This design was run with modified .lib files in place of the original ASAP7 PDK's. Gate delays, capacitances and power were changed (see the excerpt below), so these are not the results of the original ASAP7. The PDK's .lef, .gds and wire RC files are unchanged.

--- src/rtl/pb_debounce_pkg.sv ---
// Shared defaults and sizing helper for the push-button debouncer array.
package pb_debounce_pkg;

  localparam int DEF_N_CH          = 4;
  localparam int DEF_STABLE_CYCLES = 50000;
  localparam int DEF_SYNC_STAGES   = 2;
  localparam int DEF_LONG_CYCLES   = 0;
  localparam int DEF_ACTIVE_LOW    = 0;

  // Bits needed to hold 0..n-1, never less than one bit.
  function automatic int cnt_width(input int n);
    return (n < 2) ? 1 : $clog2(n);
  endfunction

endpackage

--- src/rtl/pb_debounce_ch.sv ---
// One push-button channel: synchroniser, stability counter, edge pulses and
// optional long-press detection.
module pb_debounce_ch
  import pb_debounce_pkg::*;
#(
  parameter int STABLE_CYCLES = DEF_STABLE_CYCLES,
  parameter int SYNC_STAGES   = DEF_SYNC_STAGES,
  parameter int LONG_CYCLES   = DEF_LONG_CYCLES
) (
  input  logic clock,
  input  logic reset,
  input  logic raw,
  output logic state,
  output logic pb_down,
  output logic pb_up,
  output logic pb_long
);

  localparam int STB_W = cnt_width(STABLE_CYCLES);

  logic [SYNC_STAGES-1:0] sync;
  logic                   synced;
  logic [STB_W-1:0]       stable_cnt;
  logic                   accept;

  always_ff @(posedge clock) begin
    if (reset) begin
      sync <= '0;
    end else begin
      sync <= {sync[SYNC_STAGES-2:0], raw};
    end
  end

  assign synced = sync[SYNC_STAGES-1];

  // The level is accepted on the STABLE_CYCLES-th consecutive mismatch cycle.
  assign accept = (synced != state) && (stable_cnt == STB_W'(STABLE_CYCLES - 1));

  always_ff @(posedge clock) begin
    if (reset) begin
      stable_cnt <= '0;
      state      <= 1'b0;
      pb_down    <= 1'b0;
      pb_up      <= 1'b0;
    end else begin
      pb_down <= 1'b0;
      pb_up   <= 1'b0;
      if (synced == state) begin
        stable_cnt <= '0;
      end else if (accept) begin
        stable_cnt <= '0;
        state      <= synced;
        pb_down    <= synced;
        pb_up      <= ~synced;
      end else begin
        stable_cnt <= stable_cnt + 1'b1;
      end
    end
  end

  generate
    if (LONG_CYCLES > 0) begin : g_long
      localparam int LONG_W = cnt_width(LONG_CYCLES + 1);
      logic [LONG_W-1:0] long_cnt;

      // Counter saturates at LONG_CYCLES so the pulse fires once per press.
      always_ff @(posedge clock) begin
        if (reset) begin
          long_cnt <= '0;
          pb_long  <= 1'b0;
        end else begin
          pb_long <= 1'b0;
          if (!state) begin
            long_cnt <= '0;
          end else if (long_cnt != LONG_W'(LONG_CYCLES)) begin
            long_cnt <= long_cnt + 1'b1;
            pb_long  <= (long_cnt == LONG_W'(LONG_CYCLES - 1));
          end
        end
      end
    end else begin : g_no_long
      assign pb_long = 1'b0;
    end
  endgenerate

endmodule

--- src/rtl/pb_debouncer_array.sv ---
// Array of independent push-button debouncers sharing one clock and reset.
module pb_debouncer_array
  import pb_debounce_pkg::*;
#(
  parameter int N_CH          = DEF_N_CH,
  parameter int STABLE_CYCLES = DEF_STABLE_CYCLES,
  parameter int SYNC_STAGES   = DEF_SYNC_STAGES,
  parameter int LONG_CYCLES   = DEF_LONG_CYCLES,
  parameter int ACTIVE_LOW    = DEF_ACTIVE_LOW
) (
  input  logic            clock,
  input  logic            reset,
  input  logic [N_CH-1:0] PB,
  output logic [N_CH-1:0] PB_state,
  output logic [N_CH-1:0] pb_down,
  output logic [N_CH-1:0] pb_up,
  output logic [N_CH-1:0] pb_long
);

  logic [N_CH-1:0] raw;

  // Inversion happens before synchronisation so the channels only see 1 = pressed.
  assign raw = (ACTIVE_LOW != 0) ? ~PB : PB;

  generate
    for (genvar i = 0; i < N_CH; i++) begin : g_ch
      pb_debounce_ch #(
        .STABLE_CYCLES (STABLE_CYCLES),
        .SYNC_STAGES   (SYNC_STAGES),
        .LONG_CYCLES   (LONG_CYCLES)
      ) u_ch (
        .clock   (clock),
        .reset   (reset),
        .raw     (raw[i]),
        .state   (PB_state[i]),
        .pb_down (pb_down[i]),
        .pb_up   (pb_up[i]),
        .pb_long (pb_long[i])
      );
    end
  endgenerate

endmodule
--- config.mk ---
export PLATFORM = asap7
export DESIGN_NAME = pb_debouncer_array
export DESIGN_NICKNAME = d
export VERILOG_FILES = /design/src/rtl/pb_debounce_pkg.sv /design/src/rtl/pb_debounce_ch.sv /design/src/rtl/pb_debouncer_array.sv
export SDC_FILE = /design/constraint.sdc
export NUM_CORES = 1
export LEC_CHECK = 0
export BC_NLDM_LIB_FILES = /design/modified/asap7sc7p5t_AO_RVT_FF_nldm_211120.lib /design/modified/asap7sc7p5t_INVBUF_RVT_FF_nldm_220122.lib /design/modified/asap7sc7p5t_OA_RVT_FF_nldm_211120.lib /design/modified/asap7sc7p5t_SIMPLE_RVT_FF_nldm_211120.lib /design/modified/asap7sc7p5t_SEQ_RVT_FF_nldm_220123.lib
export BUFFER_PORTS_ARGS = -buffer_cell BUFx4_ASAP7_75t_R
export CAP_MARGIN = 30
export CORE_ASPECT_RATIO = 0.9
export CORE_MARGIN = 2
export CORE_UTILIZATION = 55
export CORNER = BC
export CTS_CLUSTER_DIAMETER = 10
export DETAILED_ROUTE_END_ITERATION = 10
export PLACE_DENSITY = 0.75
export SLEW_MARGIN = 20
export SYNTH_ARGS = -nofsm -noshare
export SYNTH_HDL_FRONTEND = slang
export SYNTH_HIERARCHICAL = 1
export SYNTH_MINIMUM_KEEP_SIZE = 0
export SYNTH_SLANG_ARGS = --single-unit
--- constraint.sdc ---
# times in ps, capacitances in fF
create_clock -name clock -period 140 [get_ports clock]
set_input_delay 28 -clock clock [delete_from_list [all_inputs] [get_ports clock]]
set_output_delay 28 -clock clock [all_outputs]
set_load 0.5 [all_outputs]
--- asap7_excerpts/config.mk ---
# Excerpt of asap7/config.mk
# A value set with ?= is a default, which the design's own settings replace.
export DONT_USE_CELLS          = *x1p*_ASAP7* *xp*_ASAP7*
export DONT_USE_CELLS          += SDF* ICG*
export MIN_ROUTING_LAYER       ?= M2
export MIN_CLK_ROUTING_LAYER   ?= M4
export MAX_ROUTING_LAYER       ?= M7
--- asap7_excerpts/tech.lef ---
# Excerpt of asap7/lef/asap7_tech_1x_201209.lef
LAYER M2
  TYPE ROUTING ;
  DIRECTION HORIZONTAL ;
  WIDTH 0.018 ;
  PITCH 0.045 0.036 ;
END M2
LAYER M3
  TYPE ROUTING ;
  DIRECTION VERTICAL ;
  PITCH 0.036 ;
  WIDTH 0.018 ;
END M3
LAYER M4
  TYPE ROUTING ;
  DIRECTION HORIZONTAL ;
  PITCH 0.048 ;
  WIDTH 0.024 ;
END M4
LAYER M5
  TYPE ROUTING ;
  DIRECTION VERTICAL ;
  PITCH 0.048 ;
  WIDTH 0.024 ;
END M5
LAYER M6
  TYPE ROUTING ;
  DIRECTION HORIZONTAL ;
  PITCH 0.064 ;
  WIDTH 0.032 ;
END M6
LAYER M7
  TYPE ROUTING ;
  DIRECTION VERTICAL ;
  PITCH 0.064 ;
  WIDTH 0.032 ;
  TYPE ROUTING ;
  DIRECTION VERTICAL ;
END M7
# Excerpt of asap7/lef/asap7sc7p5t_28_R_1x_220121a.lef
SITE asap7sc7p5t
  CLASS CORE ;
  SIZE 0.054 BY 0.270 ;
END asap7sc7p5t
--- asap7_excerpts/setRC.tcl ---
# Excerpt of asap7/setRC.tcl
# Resistance in kohm and capacitance in fF, per um of wire. Final timing uses extracted values instead.
set_layer_rc -layer M2 -resistance 4.62311E-02 -capacitance 1.84542E-01
set_layer_rc -layer M3 -resistance 3.63251E-02 -capacitance 1.53955E-01
set_layer_rc -layer M4 -resistance 2.03083E-02 -capacitance 1.89434E-01
set_layer_rc -layer M5 -resistance 1.93005E-02 -capacitance 1.71593E-01
set_layer_rc -layer M6 -resistance 1.18619E-02 -capacitance 1.76146E-01
set_layer_rc -layer M7 -resistance 1.25311E-02 -capacitance 1.47030E-01
set_wire_rc -signal -resistance 3.23151E-02 -capacitance 1.73323E-01
set_wire_rc -clock -resistance 5.13971E-02 -capacitance 1.44549E-01
--- asap7_excerpts/modified/cells.lib ---
/* modified .lib (not the original values) */
/* Excerpt of the modified library that the flow read. It holds, for a selection of cell families,
   the type with the most instances after synthesis (run 1). Some cells of the worst setup path
   after layout (run 1) are included. Some of that path's arcs have their delay table, with only the
   index points near the path's slews and loads. The other tables are samples, cut to their first
   index points. Units and nominal conditions, the same in each file, are given once. Everything
   else is left out. */
/* /design/modified/asap7sc7p5t_AO_RVT_FF_nldm_211120.lib (modified) */
library (asap7sc7p5t_AO_RVT_FF_nldm_211120) {
  delay_model : table_lookup;
  capacitive_load_unit (1,ff);
  leakage_power_unit : "1pW";
  time_unit : "1ps";
  voltage_unit : "1V";
  input_threshold_pct_fall : 50;
  input_threshold_pct_rise : 50;
  nom_voltage : 0.77;
  output_threshold_pct_fall : 50;
  output_threshold_pct_rise : 50;
  slew_lower_threshold_pct_fall : 10;
  slew_lower_threshold_pct_rise : 10;
  slew_upper_threshold_pct_fall : 90;
  slew_upper_threshold_pct_rise : 90;
  lu_table_template (delay_template_7x7_x1) {
    variable_1 : input_net_transition;
    variable_2 : total_output_net_capacitance;
  }
  cell (AO21x1_ASAP7_75t_R) {
    area : 0.08748;
    leakage_power () {
      value : 85.2957;
    }
    pin (Y) {
      direction : output;
      function : "(A1 * A2) + (B)";
      timing () {
        related_pin : "A1";
        timing_sense : positive_unate;
        timing_type : combinational;
        cell_rise (delay_template_7x7_x1) {
          index_1 ("5, 10");
          index_2 ("0.72, 1.44");
          values ( \
            "6.76803, 8.01658", \
            "7.24993, 8.50053" \
          );
        }
      }
    }
    pin (A1) {
      direction : input;
      capacitance : 0.855611;
    }
    pin (A2) {
      direction : input;
      capacitance : 0.875159;
    }
    pin (B) {
      direction : input;
      capacitance : 0.875559;
    }
  }
}
/* /design/modified/asap7sc7p5t_INVBUF_RVT_FF_nldm_220122.lib (modified) */
library (asap7sc7p5t_INVBUF_RVT_FF_nldm_211120) {
  lu_table_template (delay_template_7x7_x1) {
    variable_1 : input_net_transition;
    variable_2 : total_output_net_capacitance;
  }
  cell (BUFx3_ASAP7_75t_R) {
    area : 0.08748;
    leakage_power () {
      value : 112.2;
    }
    pin (Y) {
      direction : output;
      function : "A";
      timing () {
        related_pin : "A";
        timing_sense : positive_unate;
        timing_type : combinational;
        cell_fall (delay_template_7x7_x1) {
          index_1 ("10, 20");
          index_2 ("1.44, 2.88, 5.76, 11.52");
          values ( \
            "7.30828, 8.16242, 9.59851, 12.1423", \
            "8.94295, 9.79509, 11.2339, 13.7845" \
          );
        }
      }
    }
    pin (A) {
      direction : input;
      capacitance : 0.790605;
    }
  }
  cell (INVx1_ASAP7_75t_R) {
    area : 0.04374;
    leakage_power () {
      value : 35.2255;
    }
    pin (Y) {
      direction : output;
      function : "!A";
      timing () {
        related_pin : "A";
        timing_sense : negative_unate;
        timing_type : combinational;
        cell_rise (delay_template_7x7_x1) {
          index_1 ("5, 10, 20");
          index_2 ("0.72, 1.44");
          values ( \
            "2.62551, 3.62383", \
            "3.37267, 4.47393", \
            "4.43003, 5.89285" \
          );
        }
      }
    }
    pin (A) {
      direction : input;
      capacitance : 0.663205;
    }
  }
}
/* /design/modified/asap7sc7p5t_OA_RVT_FF_nldm_211120.lib (modified) */
library (asap7sc7p5t_OA_RVT_FF_nldm_211120) {
  lu_table_template (delay_template_7x7_x1) {
    variable_1 : input_net_transition;
    variable_2 : total_output_net_capacitance;
  }
  power_lut_template (power_template_7x7_x1) {
    variable_1 : input_transition_time;
    variable_2 : total_output_net_capacitance;
  }
  cell (OA31x2_ASAP7_75t_R) {
    area : 0.2187;
    pin (Y) {
      direction : output;
      function : "(A1 * B1) + (A2 * B1) + (A3 * B1)";
      timing () {
        related_pin : "A2";
        timing_sense : positive_unate;
        timing_type : combinational;
        cell_fall (delay_template_7x7_x1) {
          index_1 ("5, 10");
          index_2 ("2.88, 5.76");
          values ( \
            "13.0275, 15.8247", \
            "13.7756, 16.578" \
          );
        }
      }
    }
    pin (A1) {
      direction : input;
      capacitance : 1.19177;
    }
    pin (A2) {
      direction : input;
      capacitance : 1.19702;
    }
    pin (A3) {
      direction : input;
      capacitance : 1.4136;
    }
    pin (B1) {
      direction : input;
      capacitance : 0.67852;
    }
  }
  cell (OAI21x1_ASAP7_75t_R) {
    area : 0.11664;
    leakage_power () {
      value : 65.9337;
    }
    pin (Y) {
      direction : output;
      function : "(!A1 * !A2) + (!B)";
      internal_power () {
        related_pin : "B";
        when : "(!A1 * A2)";
        rise_power (power_template_7x7_x1) {
          index_1 ("5, 10");
          index_2 ("0.72, 1.44, 2.88");
          values ( \
            "0.829412, 0.84545, 0.867755", \
            "0.810198, 0.819876, 0.840324" \
          );
        }
      }
    }
    pin (A1) {
      direction : input;
      capacitance : 1.51184;
    }
    pin (A2) {
      direction : input;
      capacitance : 1.31628;
    }
    pin (B) {
      direction : input;
      capacitance : 1.68225;
    }
  }
}
/* /design/modified/asap7sc7p5t_SIMPLE_RVT_FF_nldm_211120.lib (modified) */
library (asap7sc7p5t_SIMPLE_RVT_FF_nldm_250407) {
  lu_table_template (delay_template_7x7) {
    variable_1 : input_net_transition;
    variable_2 : total_output_net_capacitance;
  }
  power_lut_template (power_template_7x7) {
    variable_1 : input_transition_time;
    variable_2 : total_output_net_capacitance;
  }
  cell (AND2x2_ASAP7_75t_R) {
    area : 0.08748;
    pin (Y) {
      direction : output;
      function : "(A * B)";
      timing () {
        related_pin : "A";
        timing_sense : positive_unate;
        timing_type : combinational;
        cell_fall (delay_template_7x7) {
          index_1 ("5, 10");
          index_2 ("1.44, 2.88");
          values ( \
            "8.87334, 10.2271", \
            "9.89388, 11.2477" \
          );
        }
      }
    }
    pin (A) {
      direction : input;
      capacitance : 0.616424;
    }
    pin (B) {
      direction : input;
      capacitance : 0.628942;
    }
  }
  cell (AND3x1_ASAP7_75t_R) {
    area : 0.08748;
    cell_leakage_power : 69.6409;
    leakage_power () {
      value : 69.6409;
    }
    pin (Y) {
      direction : output;
      function : "(A * B * C)";
      internal_power () {
        related_pin : "C";
        rise_power (power_template_7x7) {
          index_1 ("5, 10, 20");
          index_2 ("0.72, 1.44, 2.88");
          values ( \
            "0.430929, 0.442631, 0.456753", \
            "0.418222, 0.429798, 0.443964", \
            "0.406433, 0.414006, 0.426625" \
          );
        }
      }
    }
    pin (A) {
      direction : input;
      capacitance : 0.712121;
    }
    pin (B) {
      direction : input;
      capacitance : 0.667567;
    }
    pin (C) {
      direction : input;
      capacitance : 0.703505;
    }
  }
  cell (NAND2x1_ASAP7_75t_R) {
    area : 0.08748;
    cell_leakage_power : 78.1344;
    leakage_power () {
      value : 78.1344;
    }
    pin (Y) {
      direction : output;
      function : "(!A) + (!B)";
      timing () {
        related_pin : "A";
        timing_sense : negative_unate;
        timing_type : combinational;
        cell_rise (delay_template_7x7) {
          index_1 ("5, 10");
          index_2 ("0.72, 1.44");
          values ( \
            "6.5917, 8.29362", \
            "7.98488, 9.69697" \
          );
        }
      }
    }
    pin (A) {
      direction : input;
      capacitance : 1.21925;
    }
    pin (B) {
      direction : input;
      capacitance : 1.22102;
    }
  }
  cell (NOR3x1_ASAP7_75t_R) {
    area : 0.16038;
    cell_leakage_power : 43.1532;
    leakage_power () {
      value : 43.1532;
    }
    pin (Y) {
      direction : output;
      function : "(!A * !B * !C)";
      timing () {
        related_pin : "A";
        timing_sense : negative_unate;
        timing_type : combinational;
        cell_rise (delay_template_7x7) {
          index_1 ("5, 10");
          index_2 ("0.72, 1.44");
          values ( \
            "4.12593, 5.39537", \
            "4.9639, 6.25035" \
          );
        }
      }
    }
    pin (A) {
      direction : input;
      capacitance : 1.46393;
    }
    pin (B) {
      direction : input;
      capacitance : 1.42442;
    }
    pin (C) {
      direction : input;
      capacitance : 1.38434;
    }
  }
  cell (OR3x1_ASAP7_75t_R) {
    area : 0.08748;
    cell_leakage_power : 53.877;
    leakage_power () {
      value : 53.877;
    }
    pin (Y) {
      direction : output;
      function : "(A) + (B) + (C)";
    }
    pin (A) {
      direction : input;
      capacitance : 0.941321;
    }
    pin (B) {
      direction : input;
      capacitance : 0.882989;
    }
    pin (C) {
      direction : input;
      capacitance : 0.930626;
    }
  }
  cell (OR4x1_ASAP7_75t_R) {
    area : 0.10206;
    pin (Y) {
      direction : output;
      function : "(A) + (B) + (C) + (D)";
      timing () {
        related_pin : "C";
        timing_sense : positive_unate;
        timing_type : combinational;
        cell_fall (delay_template_7x7) {
          index_1 ("10, 20, 40");
          index_2 ("1.44, 2.88");
          values ( \
            "24.7452, 28.7956", \
            "26.2617, 30.3123", \
            "28.9135, 33.0149" \
          );
        }
      }
    }
    pin (A) {
      direction : input;
      capacitance : 0.945979;
    }
    pin (B) {
      direction : input;
      capacitance : 0.883649;
    }
    pin (C) {
      direction : input;
      capacitance : 0.881761;
    }
    pin (D) {
      direction : input;
      capacitance : 0.907838;
    }
  }
  cell (TIELOx1_ASAP7_75t_R) {
    area : 0.04374;
    cell_leakage_power : 1.01739;
    leakage_power () {
      value : 1.01739;
    }
    pin (L) {
      direction : output;
      function : "0";
    }
  }
  cell (XOR2x2_ASAP7_75t_R) {
    area : 0.16038;
    cell_leakage_power : 171.915;
    leakage_power () {
      value : 171.915;
    }
    pin (Y) {
      direction : output;
      function : "(A * !B) + (!A * B)";
      timing () {
        related_pin : "A";
        timing_sense : non_unate;
        timing_type : combinational;
        cell_rise (delay_template_7x7) {
          index_1 ("5, 10");
          index_2 ("1.44, 2.88");
          values ( \
            "19.9503, 22.183", \
            "21.2175, 23.4539" \
          );
        }
      }
    }
    pin (A) {
      direction : input;
      capacitance : 1.13524;
    }
    pin (B) {
      direction : input;
      capacitance : 1.23318;
    }
  }
}
/* /design/modified/asap7sc7p5t_SEQ_RVT_FF_nldm_220123.lib (modified) */
library (asap7sc7p5t_SEQ_RVT_FF_nldm_220123) {
  lu_table_template (delay_template_7x7) {
    variable_1 : input_net_transition;
    variable_2 : total_output_net_capacitance;
  }
  power_lut_template (passive_power_template_7x1) {
    variable_1 : input_transition_time;
  }
  cell (DFFHQNx1_ASAP7_75t_R) {
    area : 0.2916;
    leakage_power () {
      value : 82.8839;
    }
    pin (QN) {
      direction : output;
      function : "IQN";
      timing () {
        related_pin : "CLK";
        timing_sense : non_unate;
        timing_type : rising_edge;
        cell_fall (delay_template_7x7) {
          index_1 ("20, 40, 80");
          index_2 ("0.72, 1.44, 2.88");
          values ( \
            "28.4396, 31.2258, 35.7278", \
            "31.5067, 34.2844, 38.7853", \
            "35.5399, 38.32, 42.8185" \
          );
        }
      }
    }
    pin (CLK) {
      direction : input;
      capacitance : 0.751694;
      internal_power () {
        when : "(!D * !QN)";
        fall_power (passive_power_template_7x1) {
          index_1 ("5, 10");
          values ( \
            "1.1533, 1.14399" \
          );
        }
      }
    }
    pin (D) {
      direction : input;
      capacitance : 0.894744;
    }
    ff (IQN,IQNN) {
      clocked_on : "CLK";
      next_state : "!D";
    }
  }
}
# results with the modified .lib
After elaboration in Yosys (flattened, before gate mapping)
Index checks and enable logic that the tools add are counted.
{ "op_classes": {"add_sub_neg": 4, "n_eq_ne": 12, "bitwise": 12, "reduce_logical": 16} }
{ "ops": {"columns": ["operator", "count"], "rows": [
  ["16-bit by 1-bit adder with 16-bit output (second input constant)", 4],
  ["16-bit == test (second input constant)", 4],
  ["3-bit OR reduction", 8],
  ["1-bit NOT", 12],
  ["2-bit AND reduction", 4],
  ["1-bit == test", 4],
  ["1-bit logical AND", 4],
  ["1-bit != test", 4]
]} }
{ "word_totals": {"register_bits": 84, "inputBits": 6, "out_inout_bits": 16, "elab_cells": 64} }

Logic depth before layout (Yosys ltp)
Gate-level depths: netlist (run 1).
{ "logic_depth": {"depth_word": 4, "depth_mapped": 6, "mapped_depth_nobuf": 4} }

Hierarchy
The synthesis (run 1) kept the hierarchy.
{ "by_module_without_submodules": {"columns": ["mod", "instances", "cells_each", "area_each_um2", "seq_area_each_um2"], "rows": [
  ["pb_debounce_ch", 4, 100, 13.691, 6.124]
]} }

Worst setup path before layout (run 1)
No wires, ideal clock.
{ "synth_path": {"kind": "flip-flop to flip-flop", "start": "register g_ch[0].u_ch.stable_cnt[0]", "end": "register g_ch[0].u_ch.state", "setup_ps": 11.9, "arrival_time_ps": 133.9, "required_time_ps": 128.1, "setup_slack_ps": -5.7, "stages_incl_launch_ff": 5, "n_path_buf": 0, "synth_period_minus_slack_ps": 145.7, "cell_sequence": "DFFHQNx1 -> OR4x1 -> OR4x2 -> OR5x1 -> OAI21x1"} }
{ "synth_between": {"elab_chain_len": 3} }
{ "synth_lines": {"columns": ["element", "line", "text"], "rows": [
  ["start: declaration", "pb_debounce_ch.sv:23", "logic [STB_W-1:0] stable_cnt;"],
  ["start signal: assignment", "pb_debounce_ch.sv:56", "stable_cnt <= stable_cnt + 1'b1;"],
  ["16-bit == test", "pb_debounce_ch.sv:37", "assign accept = (synced != state) && (stable_cnt == STB_W'(STABLE_CYCLES - 1));"],
  ["1-bit logical AND", "pb_debounce_ch.sv:37", null],
  ["2-bit AND reduction (no line)", null, null],
  ["end signal: assignment", "pb_debounce_ch.sv:52", "state <= synced;"],
  ["end: declaration", "pb_debounce_ch.sv:13", "output logic state,"]
]} }
Every way passes these cells.
A chain may end at the register's enable or synchronous reset.

Final worst setup path (run 1)
{ "layout_path": {"start": "register g_ch[1].u_ch.stable_cnt[2]", "end": "register g_ch[1].u_ch.stable_cnt[1]"} }
{ "layout_between": {"elab_chain_len": 3} }
{ "layout_lines": {"columns": ["element", "line"], "rows": [
  ["start: declaration", "pb_debounce_ch.sv:23"],
  ["start signal: assignment", "pb_debounce_ch.sv:56"],
  ["16-bit == test", "pb_debounce_ch.sv:37"],
  ["1-bit logical AND", "pb_debounce_ch.sv:37"],
  ["3-bit OR reduction (no line)", null]
]} }
Every way passes these cells.

The excerpt's cells in the synthesized netlist (run 1)
{ "synth_cells_by_type": {"columns": ["cell_type", "count", "area_um2"], "rows": [
  ["DFFHQNx1", 84, 24.494],
  ["INVx1", 48, 2.100],
  ["AND3x1", 32, 2.799],
  ["NAND2x1", 28, 2.449],
  ["OAI21x1", 24, 2.799],
  ["OR3x1", 24, 2.100],
  ["AND2x2", 20, 1.750],
  ["OR4x1", 16, 1.633],
  ["BUFx3", 12, 1.050],
  ["NOR3x1", 8, 1.283],
  ["XOR2x2", 8, 1.283],
  ["OA31x2", 4, 0.875],
  ["AO21x1", 4, 0.350],
  ["TIELOx1", 4, 0.175],
  ["types not in the excerpt (12)", 84, 9.623],
  ["all cells", 400, 54.762]
]} }

Cell delays on the worst setup path of the routed design (run 1)
Loads are pin plus wire capacitance. Wire resistance can move a delay away from a plain table lookup.
{ "layout_path_start": {"kind": "flip-flop to flip-flop", "launch_clk_at_ps": 26.9} }
{ "layout_path_arcs": {"columns": ["cell_type", "arc", "edges", "input_wire_delay_ps", "input_slew_ps", "load_cap_fF", "arc_delay_ps"], "rows": [
  ["DFFHQNx1", "CLK -> QN", "rise -> fall", 0.0, 20.1, 1.95, 32.8],
  ["OR4x1", "C -> Y", "fall -> fall", 0.2, 16.0, 2.23, 27.8],
  ["OR4x2", "A -> Y", "fall -> fall", 0.3, 15.6, 3.76, 30.1],
  ["BUFx3", "A -> Y", "fall -> fall", 0.5, 16.5, 2.83, 9.1],
  ["OA31x2", "A2 -> Y", "fall -> fall", 0.1, 4.5, 4.08, 14.0],
  ["BUFx3", "A -> Y", "fall -> fall", 0.2, 11.4, 7.29, 9.9],
  ["AND2x2", "A -> Y", "fall -> fall", 1.4, 9.9, 1.10, 9.5]
]} }
{ "layout_capture": {"arrival_time_ps": 162.7, "required_time_ps": 165.1, "setup_slack_ps": 2.4} }

# results with the modified .lib
==> flow_metrics.env, run 1 <==
export IMPL_vias_per_cell=6.41
export IMPL_syn_area_per_cell_sq_um=0.137
export IMPL_drt_pass1_iterations=4
export IMPL_cp_max_fo=9
export IMPL_final_cell_mix="BUFx3 (85), DFFHQNx1 (76), INVx1 (48)"
export IMPL_grt_pass1_wl_um=1510
export IMPL_finalHoldViolCount=0
export IMPL_hpwl_um=652
export IMPL_drcViolationCount=0
export IMPL_start_kind="flip-flop"
export IMPL_synth_cell_area_sq_um=54.8
export IMPL_critPathKind="flip-flop to flip-flop"
export IMPL_clk_latency_ps=28
export IMPL_yosysUniqueCellTypes=26
export IMPL_syn_nets=406
export IMPL_final_util_pct=69.7
export IMPL_num_vias=3628
export IMPL_cts_tree="built"
export IMPL_power_density_mw_per_mm2=40800
export IMPL_ant_nets=0
export IMPL_die_y_um=13.5
export IMPL_yosys_warnings=36
export IMPL_leakagePower_uw=0.0381
export IMPL_ir_drop_mv=18.8
export IMPL_finClkSkew_ps=3.48
export IMPL_initial_utilization_pct=57.2
export IMPL_drv_slew=0
export IMPL_grtUsagem4_pct=2.34
export IMPL_cp_end_kind="flip-flop"
export IMPL_grt_m3_usage_pct=12.3
export IMPL_cts_hold_fix_buffers=0
export IMPL_final_common_cell="BUFx3"
export IMPL_cts_root_buf="BUFx2"
export IMPL_grt_max_degree=29
export IMPL_num_antenna_cells=0
export IMPL_rows=34
export IMPL_routed_wl_um=867
export IMPL_cp_required_ps=165
export IMPL_ys_seq_area_share_pct=44.7
export IMPL_io_buffers=17
export IMPL_finalWeightedCongestion=0.523
export IMPL_final_layout_size_suffix_gt1_share_pct=42.2
export IMPL_drv_cap=0
export IMPL_cts_buffers=9
export IMPL_cts_resized=0
export IMPL_fin_nets=499
export IMPL_timing_final_crit_share_pct=98.3
export IMPL_path_clk_slew_ps=21
export IMPL_period_needed_ps=138
export IMPL_drt_iter0_markers=55
export IMPL_ys_ff_latch=84
export IMPL_fmax_mhz=7270
export IMPL_grt_total_usage_pct=5.65
export IMPL_boundaryPins=22
export IMPL_die_w_um=14.5
export IMPL_slew_headroom_pct=88.9
export IMPL_syn_to_final_growth_pct=21.8
export IMPL_status="finished, final reports clean"
export IMPL_core_sq_um=95.7
export IMPL_clock_path_buffers=2
export IMPL_hp_class="primary input to flip-flop"
export IMPL_grt_busiest_layer="M3"
export IMPL_finalPower_uw=2720
export IMPL_tightest_slew_ps=35.5
export IMPL_critPathArrivalTime_ps=163
export IMPL_wl_per_cell_um=1.53
export IMPL_netlist_instances=400
export IMPL_dieArea_sq_um=195
export IMPL_overflow=0
export IMPL_cts_htree_levels=3
export IMPL_grt_pass1_vias=3628
export IMPL_use_m2_pct=11.1
export IMPL_clkSinkCount=84
export IMPL_final_setup_viol_count=0
==> state kept, by name (all words and copies together) (netlist names) <==
name,count
g_ch.u_ch/stable_cnt,64
g_ch.u_ch/sync,8
g_ch.u_ch/pb_up,4
g_ch.u_ch/pb_down,4
g_ch.u_ch/state,4
==> synthesized netlist by cell type (all sizes together) <==
master	instances	area share, %
AND2	20	3.2
AND3	36	5.9
AO21	4	0.64
BUF	20	3.3
DFFHQN	84	45
INV	48	3.8
NAND2	28	4.5
NOR2	8	1.3
NOR3	8	2.3
OA211	12	2.6
OA31	4	1.6
OAI21	24	5.1
OR2	8	1.3
OR3	28	4.8
OR4	32	6.4
OR5	16	3.5
TIELO	4	0.32
XNOR2	8	2.4
XOR2	8	2.3
==> logic make-up after synthesis <==
kind of cell | Yosys count | synth area share [%]
AND/OR/NAND/NOR | 184 | 33.1
flip-flops | 84 | 44.7
buffers and inverters | 68 | 7.14
AO/OA/AOI/OAI | 44 | 9.90
XOR/XNOR | 16 | 4.79
other | 4 | 0.319
==> what timing repair did <==
item                                   in CTS  in global routing
pin swaps                                   0                 11
setup buffers                               2                  2
setup endpoints to repair                   5                 17
endpoints found under the hold margin       0                  0
==> per-stage QoR <==
stage          cells  setup WS [ps]  hold slack (ps)  instance area (sq um)  TNS (ps)
2_1_floorplan    400          -3.89             24.0                   54.9     -29.4
4_1_cts          564          0.706             4.85                   66.5         0
3_5_place_dp     546          -7.28             24.8                   63.9     -28.1
6_report         566           2.38             5.59                   66.7         0
5_1_grt          566         -0.197             2.96                   66.7    -0.197
3_3_place_gp     546          -6.07             24.3                   63.9     -21.1
==> area by class of cell <==
cell class / count / area [sq um]
multi-input cells: 244 / 26.2
flip-flops and latches: 84 / 24.6
inverters: 48 / 2.10
fillers: 507 / 29.0
well taps: 68 / 1.98
tie cells: 4 / 0.175
repair buffers: 102 / 9.23
clock buffers: 15 / 2.35
clock inverters: 1 / 0.0875
==> path summary, 6_finish.rpt <==
kind,to,startpoint,slack (ps),depth (start not counted)
worst min-delay path,g_ch[3].u_ch/sync[0]$_SDFF_PP0_,PB[3],6,2
worst max register to register,g_ch[1].u_ch/stable_cnt[1]$_SDFF_PP0_,g_ch[1].u_ch/stable_cnt[2]$_SDFF_PP0_,2,6
worst max-delay path,g_ch[1].u_ch/stable_cnt[1]$_SDFF_PP0_,g_ch[1].u_ch/stable_cnt[2]$_SDFF_PP0_,2,6
worst min register to register,g_ch[3].u_ch/sync[1]$_SDFF_PP0_,g_ch[3].u_ch/sync[0]$_SDFF_PP0_,24,1
==> power breakdown <==
group	total, uW	switching, uW	internal (uW)
clock network	1230	411	820
logic	57.7	22.9	34.8
registers	1430	3.84	1430
==> metal layers <==
metal  part of all wire (%)  wire length, um
M2                       38              332
M3                       53              456
M4                      6.6               57
M5                      2.3               20
M6                        0                0
M7                        0                0
==> worst max-delay path: stages, from the launching register on <==
cell and delay [ps]:
DFFHQNx1 33, OR4x1 28, OR4x2 30, BUFx3 9
OA31x2 14, BUFx3 10, AND2x2 10
Note: power is estimated with default switching activity, not from simulation.
==> run 2, diff against run 1 <==
--- a/config.mk
+++ b/config.mk
@@ -10,14 +10,16 @@
 export CAP_MARGIN = 30
 export CORE_ASPECT_RATIO = 0.9
 export CORE_MARGIN = 2
-export CORE_UTILIZATION = 55
+export CORE_UTILIZATION = 40
 export CORNER = BC
 export CTS_CLUSTER_DIAMETER = 10
 export DETAILED_ROUTE_END_ITERATION = 10
-export PLACE_DENSITY = 0.75
+export GPL_ROUTABILITY_DRIVEN = 0
+export PLACE_DENSITY = 0.57
 export SLEW_MARGIN = 20
 export SYNTH_ARGS = -nofsm -noshare
 export SYNTH_HDL_FRONTEND = slang
 export SYNTH_HIERARCHICAL = 1
 export SYNTH_MINIMUM_KEEP_SIZE = 0
 export SYNTH_SLANG_ARGS = --single-unit
+export TNS_END_PERCENT = 5
# results with the modified .lib
==> run 2 against run 1 <==
  * Clock-buffer cell count is 1 lower
  * Largest cell class unchanged
  * Final cell count is 1.9% higher
  * Combinational power up 2%
  * Sequential share of layout area rose by 0.25 points
  * Hold slack improved by 2.8 ps
  * Register-to-register slack about the same
  * Flip-flop and latch count is the same
  * Maximum frequency is 0.64% lower
  * Utilization fell by 20 points
  * Clock power fell by 30%
  * Highest routed layer unchanged
  * First-iteration DRC count grew 29%
==> flow_metrics.env, run 2 (synthesis gave the netlist of run 1 again) <==
export IMPL_status="finished, final reports clean"
export IMPL_grt_m3_usage_pct=8.73
export IMPL_ant_nets=0
export IMPL_initial_utilization_pct=41.4
export IMPL_grt_pass1_vias=3351
export IMPL_drt_iter0_markers=71
export IMPL_clock_path_buffers=2
export IMPL_r2r_end="g_ch[0].u_ch/stable_cnt[14]$_SDFF_PP0_"
export IMPL_drt_pass1_iterations=4
export IMPL_fmax_mhz=7220
export IMPL_leakagePower_uw=0.0371
export IMPL_endpoint="g_ch[0].u_ch/stable_cnt[14]$_SDFF_PP0_"
export IMPL_startpoint="g_ch[0].u_ch/stable_cnt[2]$_SDFF_PP0_"
export IMPL_cts_setup_buffers=0
export IMPL_core_sq_um=132
export IMPL_overflow=0
export IMPL_cp_end_kind="flip-flop"
export IMPL_cp_required_ps=160
export IMPL_grt_pass1_wl_um=1440
export IMPL_cts_htree_levels=3
export IMPL_ir_drop_mv=9.82
export IMPL_die_w_um=16.3
export IMPL_wl_per_cell_um=1.47
export IMPL_clkSinkCount=84
export IMPL_start_kind="flip-flop"
export IMPL_critPathArrivalTime_ps=159
export IMPL_syn_to_final_growth_pct=20.7
export IMPL_clk_latency_ps=26
export IMPL_drcViolationCount=0
export IMPL_grt_max_degree=19
export IMPL_grt_busiest_layer="M2"
export IMPL_period_needed_ps=139
export IMPL_vias_per_cell=6.10
export IMPL_final_common_cell="BUFx3"
export IMPL_critPathKind="flip-flop to flip-flop"
export IMPL_grtUsagem4_pct=1.89
export IMPL_r2r_slack_ps=1
export IMPL_grt_total_usage_pct=4.39
export IMPL_hp_class="primary input to flip-flop"
export IMPL_use_m2_pct=9.44
export IMPL_num_vias=3518
export IMPL_final_setup_viol_count=0
export IMPL_hpwl_um=636
export IMPL_slew_headroom_pct=89.9
export IMPL_routed_wl_um=847
export IMPL_cts_hold_fix_buffers=0
export IMPL_final_layout_size_suffix_gt1_share_pct=41.2
export IMPL_die_y_um=15.1
export IMPL_grt_setup_unrepaired="true"
export IMPL_tightest_slew_ps=32.3
export IMPL_holdWs_ps=8.38
export IMPL_dieArea_sq_um=247
export IMPL_finalPower_uw=2360
export IMPL_path_clk_slew_ps=12
export IMPL_drv_slew=0
export IMPL_drv_cap=0
export IMPL_finClkSkew_ps=1.91
export IMPL_cts_buffers=9
export IMPL_largest_reg_flops=64
export IMPL_num_antenna_cells=0
export IMPL_largestRegisters="g_ch.u_ch/stable_cnt (64), g_ch.u_ch/sync (8)"
export IMPL_reg2reg_from="g_ch[0].u_ch/stable_cnt[2]$_SDFF_PP0_"
export IMPL_reg2reg_depth=6
export IMPL_final_cell_mix="BUFx3 (85), DFFHQNx1 (80), INVx1 (48)"
export IMPL_fillers=707
export IMPL_power_density_mw_per_mm2=35700
export IMPL_finalHoldViolCount=0
export IMPL_timing_final_crit_share_pct=98.9
export IMPL_cts_tree="built"
export IMPL_cts_resized=0
export IMPL_cp_max_fo=10
export IMPL_cts_root_buf="BUFx4"
export IMPL_fin_nets=498
export IMPL_boundaryPins=22
export IMPL_io_buffers=17
export IMPL_top_register="g_ch.u_ch/stable_cnt"
export IMPL_rows=40
==> run 2: metal layers <==
layer  up-vias  wire length (um)  part of all wire (%)
M5           0                20                   2.4
M3          90               414                    49
M2        1855               369                    44
M1        1548                 -                     -
M4          25                42                   5.0
M7           -                 0                     0
M6           0                 0                     0
==> run 2: power breakdown <==
part	total (uW)	internal, uW	leakage [uW]	switching [uW]
Combinational	58.6	35.2	0.0283	23.4
Clock	861	466	0.00110	395
Sequential	1440	1440	0.00770	3.44
Total	2360	1940	0.0371	421
==> run 2: final cells by class <==
cell class | count | area, sq um | share of cell area (%)
clock buffer | 14 | 1.46 | 2.21
clock inverter | 2 | 0.175 | 0.265
inverter | 48 | 2.10 | 3.18
multi-input combinational | 244 | 26.2 | 39.6
sequential | 84 | 24.6 | 37.1
tap | 80 | 2.33 | 3.53
tie | 4 | 0.175 | 0.265
timing repair buffer | 101 | 9.14 | 13.8
==> run 2: critical path, cell delays in order (launching register included) <==
cell      delay, ps
DFFHQNx1         27
BUFx3             9
OR4x1            25
BUFx3            12
OR4x2            36
OAI21x1           8
OA211x2          13
==> run 2: how the worst min path moves through the flow <==
stage | cells after the start | endpoint | from | slack, ps
after floorplan | 1 | g_ch[0].u_ch/sync[1]$_SDFF_PP0_ | g_ch[0].u_ch/sync[0]$_SDFF_PP0_ | 24
after global placement | 1 | g_ch[2].u_ch/sync[1]$_SDFF_PP0_ | g_ch[2].u_ch/sync[0]$_SDFF_PP0_ | 24
after detailed placement | 1 | g_ch[1].u_ch/sync[1]$_SDFF_PP0_ | g_ch[1].u_ch/sync[0]$_SDFF_PP0_ | 24
after CTS | 2 | g_ch[2].u_ch/sync[0]$_SDFF_PP0_ | PB[2] | 7
after global routing | 2 | g_ch[2].u_ch/sync[0]$_SDFF_PP0_ | PB[2] | 7
final | 2 | g_ch[2].u_ch/sync[0]$_SDFF_PP0_ | PB[2] | 8
==> run 2: stage by stage <==
step	worst slack, ps	std cells	util (%)	TNS (ps)	cell area (sq um)
after floorplan	-3.89	400	-	-52.1	54.8
after global placement	-1.22	561	48.7	-2.95	64.5
after detailed placement	-1.45	561	48.7	-3.92	64.5
after CTS	0.576	577	49.9	0	66.1
after global routing	-0.248	577	49.9	-0.387	66.1
final	1.50	577	49.9	0	66.1
